## src/rtl/rasterint_gen_pkg.sv

```systemverilog
// rasterint_gen_pkg: timing-mode defaults and pulse FSM encoding shared by the raster interrupt block
package rasterint_gen_pkg;

    localparam int INT_TSTATES_48K    = 32;
    localparam int VRETRACE_LINE_48K  = 248;
    localparam int INT_HC_48K         = 0;

    localparam int INT_TSTATES_128K   = 36;
    localparam int VRETRACE_LINE_128K = 248;
    localparam int INT_HC_128K        = 0;

    localparam int INT_TSTATES_PENT   = 32;
    localparam int VRETRACE_LINE_PENT = 239;
    localparam int INT_HC_PENT        = 0;

    typedef enum logic {IDLE = 1'b0, PULSE = 1'b1} pulse_state_t;

    function automatic int timer_width(input int n);
        return n > 1 ? $clog2(n) : 1;
    endfunction

endpackage

```

## src/rtl/rasterint_pulse.sv

```systemverilog
// rasterint_pulse: /INT pulse timer, counts INT_TSTATES cpu_en ticks or ends early on ack
module rasterint_pulse
    import rasterint_gen_pkg::*;
#(
    parameter int INT_TSTATES = INT_TSTATES_48K
) (
    input  logic clk,
    input  logic rst_n,
    input  logic start,
    input  logic cpu_en,
    input  logic ack,
    output logic int_n,
    output logic busy
);

    localparam int TW = timer_width(INT_TSTATES);
    localparam logic [TW-1:0] LAST = TW'(INT_TSTATES - 1);

    pulse_state_t state, state_d;
    logic [TW-1:0] timer, timer_d;
    logic expire;

    // state and T-state timer registers
    always_ff @(posedge clk) begin
        if (!rst_n) begin
            state <= IDLE;
            timer <= '0;
        end else begin
            state <= state_d;
            timer <= timer_d;
        end
    end

    // starts are only taken from IDLE, so hits during a pulse (or on its last edge) are dropped
    always_comb begin
        expire  = cpu_en && (ack || timer == LAST);
        state_d = state == IDLE ? (start ? PULSE : IDLE) : (expire ? IDLE : PULSE);
        timer_d = (state == IDLE || expire) ? '0 : timer + TW'(cpu_en);
    end

    assign int_n = state == IDLE;
    assign busy  = state == PULSE;

endmodule

```

## src/rtl/rasterint_gen.sv

```systemverilog
// rasterint_gen: raster/frame interrupt compare and Z80 /INT generation; RASTERINT_ACK_EN lets intack_n end the pulse early
module rasterint_gen
    import rasterint_gen_pkg::*;
#(
    parameter int HCW           = 9,
    parameter int VCW           = 9,
    parameter int INT_HC        = INT_HC_48K,
    parameter int VRETRACE_LINE = VRETRACE_LINE_48K,
    parameter int INT_TSTATES   = INT_TSTATES_48K
) (
    input  logic           clk,
    input  logic           rst_n,
    input  logic           pclk_en,
    input  logic           cpu_en,
    input  logic [HCW-1:0] hc,
    input  logic [VCW-1:0] vc,
    input  logic [8:0]     raster_line,
    input  logic           rasterint_enable,
    input  logic           vretraceint_disable,
    input  logic           intack_n,
    output logic           int_n,
    output logic           raster_int_in_progress
);

    logic [8:0] vc9;
    logic at_hc, vr_hit, rs_hit, ack, busy, raster_q;

    assign vc9    = 9'(vc);
    assign at_hc  = pclk_en && hc == HCW'(INT_HC);
    assign vr_hit = at_hc && vc == VCW'(VRETRACE_LINE) && !vretraceint_disable;
    assign rs_hit = at_hc && vc9 == raster_line && raster_line != 9'h1FF && rasterint_enable;

`ifdef RASTERINT_ACK_EN
    assign ack = !intack_n;
`else
    logic unused_intack;
    assign unused_intack = intack_n;
    assign ack = 1'b0;
`endif

    rasterint_pulse #(.INT_TSTATES(INT_TSTATES)) u_pulse (
        .clk    (clk),
        .rst_n  (rst_n),
        .start  (vr_hit || rs_hit),
        .cpu_en (cpu_en),
        .ack    (ack),
        .int_n  (int_n),
        .busy   (busy)
    );

    // remember whether the raster compare caused the pulse; frozen for the pulse duration
    always_ff @(posedge clk) begin
        if (!rst_n) raster_q <= 1'b0;
        else raster_q <= busy ? raster_q : rs_hit;
    end

    assign raster_int_in_progress = raster_q && busy;

endmodule

```

## config.mk

```make
export PLATFORM = asap7
export DESIGN_NAME = rasterint_gen
export DESIGN_NICKNAME = d
export VERILOG_FILES = /design/src/rtl/rasterint_gen_pkg.sv /design/src/rtl/rasterint_pulse.sv /design/src/rtl/rasterint_gen.sv
export SDC_FILE = /design/constraint.sdc
export NUM_CORES = 1
export LEC_CHECK = 0
export BUFFER_PORTS_ARGS = -buffer_cell BUFx2_ASAP7_75t_R
export CORE_UTILIZATION = 43
export CORNER = TC
export CTS_CLUSTER_DIAMETER = 8
export CTS_CLUSTER_SIZE = 30
export DETAILED_ROUTE_END_ITERATION = 7
export MAX_ROUTING_LAYER = M5
export PLACE_DENSITY = 0.81
export SYNTH_ARGS = -nofsm -noshare
export SYNTH_HDL_FRONTEND = slang
export SYNTH_SLANG_ARGS = --single-unit
```

## constraint.sdc

```tcl
# times in ps, capacitances in fF
create_clock -name clk -period 275 [get_ports clk]
set_input_delay 27.5 -clock clk [delete_from_list [all_inputs] [get_ports clk]]
set_output_delay 27.5 -clock clk [all_outputs]
set_load 2 [all_outputs]
```

Yosys cells after proc, flatten, opt, wreduce, memory -nomap -nowiden
Cells that the tools add are included.
{ "totals": {"wordCells": 26, "rom_bits": 0, "latch_bits": 0, "n_memories": 0, "mem_bits_rw": 0, "register_bits": 7, "input_bits": 34} }
{ "classes": {"eq_ne": 4, "mux": 3, "shift": 0, "n_div": 0, "magnitude_cmp": 0, "n_mul": 0, "n_bitwise": 2, "n_reduce_logical": 13, "addsub": 1} }
{ "op_table": {"columns": ["cell", "n"], "rows": [
  ["equality test 9 x 8 -> 1 bit (second input constant)", 1],
  ["equality test 9 bit", 1],
  ["logical NOT 9 bit", 1],
  ["!= test 9 bit (second input constant)", 1],
  ["logical AND 1 bit", 8],
  ["adder 5 x 1 -> 5 bit", 1],
  ["equality test 5 bit (second input constant)", 1],
  ["2-to-1 mux 1 bit", 3],
  ["logical OR 1 bit", 2],
  ["inverter 1 bit", 2],
  ["OR reduction 2 bit", 1],
  ["logical NOT 1 bit", 1]
]} }

Logic depth before layout (Yosys ltp)
{ "depth": {"word_depth": 8, "ltp_mapped": 5, "ltp_nobuf": 5} }

Hierarchy
From an unflattened synthesis, not the netlist that was laid out.
{ "hier_totals": {"cells_unflattened": 63, "area_unflattened_um2": 7.742} }
{ "modules_own_cells": {"columns": ["module", "n_inst", "cells_each", "area_per_inst_um2", "seq_area_each_um2"], "rows": [
  ["rasterint_gen", 1, 38, 4.214, 0.292],
  ["rasterint_pulse", 1, 25, 3.528, 1.750]
]} }

Worst setup path before layout
No wires, ideal clock.
{ "synth_timing": {"kind": "register -> register", "from": "register u_pulse.timer[0]", "to": "register u_pulse.state (netlist: u_pulse.busy)", "path_slack_ps": 65.5, "stages_incl_launch_ff": 5, "arrival_ps": 202.7, "required_time_ps": 268.2, "path_buffers": 0, "cell_sequence": "DFFHQNx1 -> OR5x1 -> OA21x2 -> AO21x1 -> OA211x2"} }
{ "synth_between": {"elab_chain_cells": 4} }
{ "synth_rtl": {"columns": ["element", "line", "source"], "rows": [
  ["start: declaration", "rasterint_pulse.sv:20", "logic [TW-1:0] timer, timer_d;"],
  ["start signal: assignment", "rasterint_pulse.sv:30", "timer <= timer_d;"],
  ["equality test 5 bit", "rasterint_pulse.sv:36", "expire = cpu_en && (ack || timer == LAST);"],
  ["logical AND 1 bit", "rasterint_pulse.sv:36", null],
  ["2-to-1 mux 1 bit (2 in series)", "rasterint_pulse.sv:37", "state_d = state == IDLE ? (start ? PULSE : IDLE) : (expire ? IDLE : PULSE);"],
  ["end signal: assignment", "rasterint_pulse.sv:29", "state <= state_d;"],
  ["end: declaration", "rasterint_pulse.sv:19", "pulse_state_t state, state_d;"]
]} }
No other way between the ends.
A chain may end at the register's enable or synchronous reset.

Final worst setup path
Ends and elaborated chain as after synthesis.

==> report_table.html <==
<table>
<tr><th>Metric</th><th>Value</th></tr>
<tr><th colspan="2">Floorplan</th></tr>
<tr><td>Number of top-level design ports</td><td>36</td></tr>
<tr><td>Standard-cell rows</td><td>15</td></tr>
<tr><td>Placeable core area</td><td>16.62 um2</td></tr>
<tr><td>Width of the die</td><td>6.154 um</td></tr>
<tr><td>Area of the die</td><td>37.87 um2</td></tr>
<tr><td>Die height</td><td>6.154 um</td></tr>
<tr><td>Initial standard-cell utilization of the core</td><td>44.65%</td></tr>
<tr><th colspan="2">Placed design</th></tr>
<tr><td>Post-placement setup slack</td><td>59.55 ps</td></tr>
<tr><td>Total half-perimeter wirelength after legalization and detailed placement</td><td>159.2 um</td></tr>
<tr><td>Weighted congestion reported at the end of routability-driven placement</td><td>0.5527</td></tr>
<tr><td>Input/output buffers</td><td>34</td></tr>
<tr><th colspan="2">Layout</th></tr>
<tr><td>Diodes inserted</td><td>0</td></tr>
<tr><td>Final standard cell utilization of the core</td><td>66.58%</td></tr>
<tr><td>Final nets</td><td>138</td></tr>
<tr><td>Ratio of cells with drive above 1 in the final layout</td><td>46.60%</td></tr>
<tr><td>Syn-to-layout area delta</td><td>49.12%</td></tr>
<tr><th colspan="2">Routing</th></tr>
<tr><td>Via-to-Cell Ratio</td><td>5.376</td></tr>
<tr><td>Vias after detailed routing</td><td>715</td></tr>
<tr><td>Average routed wire per standard cell</td><td>1.293 um</td></tr>
<tr><td>Detailed Routing Iterations Pass 1</td><td>2</td></tr>
<tr><td>Initial detailed-routing violation count</td><td>8</td></tr>
<tr><td>Total DRC errors in the routed layout</td><td>0</td></tr>
<tr><td>Total wirelength of the detailed-routed design</td><td>172 um</td></tr>
<tr><td>Post-detailed-route count of antenna-violating nets</td><td>0</td></tr>
<tr><th colspan="2">Clock tree</th></tr>
<tr><td>Clock sink total</td><td>7</td></tr>
<tr><td>Clock-pin slew reported for the worst setup and hold paths after clock tree synthesis</td><td>15 ps</td></tr>
<tr><td>H-tree levels</td><td>1</td></tr>
<tr><td>Clock root buffer master</td><td>BUFx2_ASAP7_75t_R</td></tr>
<tr><td>Post-CTS Setup Bufs</td><td>0</td></tr>
<tr><td>Number of clock buffers inserted by TritonCTS</td><td>3</td></tr>
<tr><td>Insertion delay of the later-clocked pin in the worst-skew pair</td><td>37 ps</td></tr>
<tr><td>Hold-fix buffer count after cts</td><td>0</td></tr>
<tr><td>CTS tree</td><td>built</td></tr>
<tr><td>Post-CTS resize count</td><td>0</td></tr>
<tr><td>Number of buffers between clock root and the deepest sink</td><td>2</td></tr>
<tr><th colspan="2">Worst setup path</th></tr>
<tr><td>Launch point of the critical path</td><td>u_pulse.timer[0]</td></tr>
<tr><td>Critical Path, Cell by Cell</td><td>OR5x1 &gt; OA21x2 &gt; AO21x1 &gt; OA211x2</td></tr>
<tr><td>Startpoint of the most critical register-to-register path</td><td>u_pulse.timer[0]</td></tr>
<tr><td>Reg2Reg Capture Point</td><td>u_pulse.busy</td></tr>
<tr><td>Slowest stage cell, crit path</td><td>DFFHQNx1_ASAP7_75t_R</td></tr>
<tr><td>Crit path capture type</td><td>flop</td></tr>
<tr><td>Kind of critical path</td><td>reg -&gt; reg</td></tr>
<tr><td>Worst EP arrival</td><td>252 ps</td></tr>
<tr><td>Startpoint kind of the worst setup timing path</td><td>flop</td></tr>
<tr><td>Count of cells along the worst register-to-register path</td><td>4</td></tr>
<tr><td>Maximum fanout along the worst path</td><td>5</td></tr>
<tr><td>Flop2flop setup slack</td><td>55 ps</td></tr>
<tr><td>Peak per-stage delay on the critical path</td><td>64 ps</td></tr>
<tr><td>Worst setup endpoint</td><td>u_pulse.busy</td></tr>
<tr><td>Required time of the critical path</td><td>307 ps</td></tr>
<tr><th colspan="2">Global routing</th></tr>
<tr><td>Total overflow reported by the global router</td><td>0</td></tr>
<tr><td>Pin count of the biggest net entering global routing</td><td>7</td></tr>
<tr><td>All-layer global routing usage</td><td>8.447%</td></tr>
<tr><td>Number of global-route vias before repair</td><td>831</td></tr>
<tr><td>Wire length of the first global-routing pass</td><td>295 um</td></tr>
<tr><th colspan="2">STA</th></tr>
<tr><td>Slew Limit Fails</td><td>0</td></tr>
<tr><td>Worst Tran Pin Value</td><td>41.78 ps</td></tr>
<tr><td>Final setup skew</td><td>1.812 ps</td></tr>
<tr><td>Number of setup violations in the final report</td><td>0</td></tr>
<tr><td>Unrepaired setup endpoints after global routing</td><td>false</td></tr>
<tr><td>Relative max-transition margin</td><td>86.94%</td></tr>
<tr><td>Post-layout min period</td><td>220.4 ps</td></tr>
<tr><td>Worst path setup slack after routing</td><td>54.61 ps</td></tr>
<tr><td>Peak Freq</td><td>4.537 GHz</td></tr>
<tr><td>Final count of hold timing violations</td><td>0</td></tr>
<tr><td>Portion of the clock cycle consumed by the worst path in the final layout</td><td>80.14%</td></tr>
<tr><td>Total Neg Setup Slack</td><td>0 ps</td></tr>
<tr><th colspan="2">Logic synthesis</th></tr>
<tr><td>Async S/R FF share, synth</td><td>0%</td></tr>
<tr><td>Share of Yosys cell area claimed by the top area cell type</td><td>27.50%</td></tr>
<tr><td>Sequential cell area fraction in the yosys report</td><td>27.50%</td></tr>
<tr><td>Synth unique cells</td><td>23</td></tr>
<tr><td>Number of instances in the synthesized netlist</td><td>65</td></tr>
<tr><td>Commonest cells post-synth</td><td>INVx1_ASAP7_75t_R, AND3x1_ASAP7_75t_R, DFFHQNx1_ASAP7_75t_R, AO22x1_ASAP7_75t_R</td></tr>
<tr><td>Top cells by area in the synthesized netlist</td><td>DFFHQNx1_ASAP7_75t_R, AND3x1_ASAP7_75t_R, INVx1_ASAP7_75t_R, AO22x1_ASAP7_75t_R, XOR2x2_ASAP7_75t_R</td></tr>
<tr><td>#FFs+latches synth</td><td>7</td></tr>
<tr><td>Most frequent cell after synthesis</td><td>INVx1_ASAP7_75t_R</td></tr>
<tr><td>Cell type contributing the most total cell area after synthesis</td><td>DFFHQNx1_ASAP7_75t_R</td></tr>
<tr><td>Cell area after synthesis</td><td>7.421 um2</td></tr>
<tr><td>Syn Nets</td><td>99</td></tr>
<tr><td>Mean instance size in the synthesized netlist</td><td>0.1142 um2</td></tr>
<tr><td>Synthesis warning total</td><td>1</td></tr>
<tr><td>Primary flip-flop cell chosen by synthesis mapping</td><td>DFFHQNx1_ASAP7_75t_R</td></tr>
<tr><th colspan="2">Power and ir drop</th></tr>
<tr><td>Ratio of total power to cell area</td><td>6653 nW/um2</td></tr>
<tr><td>Peak supply drop</td><td>1.949 mV</td></tr>
<tr><td>Pleak</td><td>8.446 nW</td></tr>
<tr><th colspan="2">Flow run</th></tr>
<tr><td>Maxcap violations</td><td>0</td></tr>
<tr><th colspan="2">Min path</th></tr>
<tr><td>Worst hold path class</td><td>in -&gt; reg</td></tr>
<tr><th colspan="2">Run status</th></tr>
<tr><td>Result of the run</td><td>finished, final reports clean</td></tr>
</table>
## layout by cell type (no fill, tap or decap)
| cell type | Yosys | layout |
|---|---|---|
| OR2x2_ASAP7_75t_R | 1 | 1 |
| BUFx2_ASAP7_75t_R | 0 | 38 |
| AO21x1_ASAP7_75t_R | 2 | 2 |
| AO222x2_ASAP7_75t_R | 1 | 1 |
| XNOR2x2_ASAP7_75t_R | 1 | 1 |
| OR5x1_ASAP7_75t_R | 2 | 2 |
| INVx2_ASAP7_75t_R | 1 | 1 |
| AND2x2_ASAP7_75t_R | 2 | 2 |
| XOR2x2_ASAP7_75t_R | 2 | 2 |
| AND5x1_ASAP7_75t_R | 1 | 1 |
| INVx1_ASAP7_75t_R | 14 | 14 |
| OR4x1_ASAP7_75t_R | 3 | 3 |
| NAND2x1_ASAP7_75t_R | 3 | 3 |
| OA21x2_ASAP7_75t_R | 1 | 1 |
| OAI21x1_ASAP7_75t_R | 2 | 2 |
| NOR2x1_ASAP7_75t_R | 2 | 2 |
| DFFHQNx1_ASAP7_75t_R | 7 | 7 |
| OR3x1_ASAP7_75t_R | 2 | 2 |
| NOR3x1_ASAP7_75t_R | 1 | 1 |
| AO22x1_ASAP7_75t_R | 4 | 4 |
| OAI22x1_ASAP7_75t_R | 2 | 2 |
| OA211x2_ASAP7_75t_R | 1 | 1 |
| AND3x1_ASAP7_75t_R | 7 | 7 |
| AND4x1_ASAP7_75t_R | 3 | 3 |
## state kept, by name, summed over array words and instances (netlist names)
signal         cells
raster_q           1
u_pulse.timer      5
u_pulse.busy       1
## report_power, final
group           total, W  leakage [nW]  internal [W]    switching (W)
Sequential     0.0000303          1.53     0.0000303  0.0000000000276
Clock          0.0000255         0.273     0.0000146        0.0000109
Combinational  0.0000178          6.64     0.0000105       0.00000735
Total          0.0000736          8.45     0.0000554        0.0000182
## per-stage QoR
| stage | hold WS, ps | cells | area [um2] | total power [W] |
|---|---|---|---|---|
| floorplan | 29.35 | 65 | 7.421 | 0.00003858 |
| global placement | 54.10 | 129 | 10.77 | 0.00004878 |
| detailed placement | 54.20 | 129 | 10.77 | 0.00004903 |
| CTS | 13.62 | 133 | 11.07 | 0.00007400 |
| global route | 13.18 | 133 | 11.07 | 0.00007622 |
| finish | 13.98 | 133 | 11.07 | 0.00007362 |
## critical path: cells and delay by family (launching register included)
kind,cells,cell delay [ps]
and+or+nand+nor,1,57
DFF,1,64
AOI/OAI and AO/OA,3,94
## how the worst min path moves through the flow
stage                             to  slack (ps)  cells past startpoint   from
detailed placement  u_pulse.timer[4]          54                      2  rst_n
floorplan           u_pulse.timer[0]          29                      1  rst_n
global route        u_pulse.timer[4]          13                      2  rst_n
global placement    u_pulse.timer[4]          54                      2  rst_n
finish              u_pulse.timer[4]          14                      2  rst_n
CTS                 u_pulse.timer[4]          14                      2  rst_n
## per-layer routing
metal  track usage (%)  vias to the layer above  routed length, um
M1                   -                      309                  -
M2               11.19                      345                 58
M3               13.47                       48                 80
M4               2.837                       13                 16
M5               4.248                        0                 16
M6                   -                        0                  0
M7                   -                        -                  0
## layout make-up
| type | instances | area (um2) |
|---|---|---|
| multi-input cells | 43 | 4.709 |
| inverters | 15 | 0.6707 |
| fillers | 104 | 5.555 |
| clock buffers | 4 | 0.2916 |
| flip-flops and latches | 7 | 2.041 |
| repair buffers | 34 | 2.479 |
| well taps | 30 | 0.8748 |
## kinds of logic (layout without fill, tap and decap cells)
logic type,count (synthesis),in the layout,synth area share (%)
AO/OA/AOI/OAI,13,13,21.81
XOR/XNOR,3,3,6.483
buffers and inverters,15,53,9.037
flip-flops,7,7,27.50
AND/OR/NAND/NOR,27,27,35.17
Note: power is estimated with default switching activity, not from simulation.
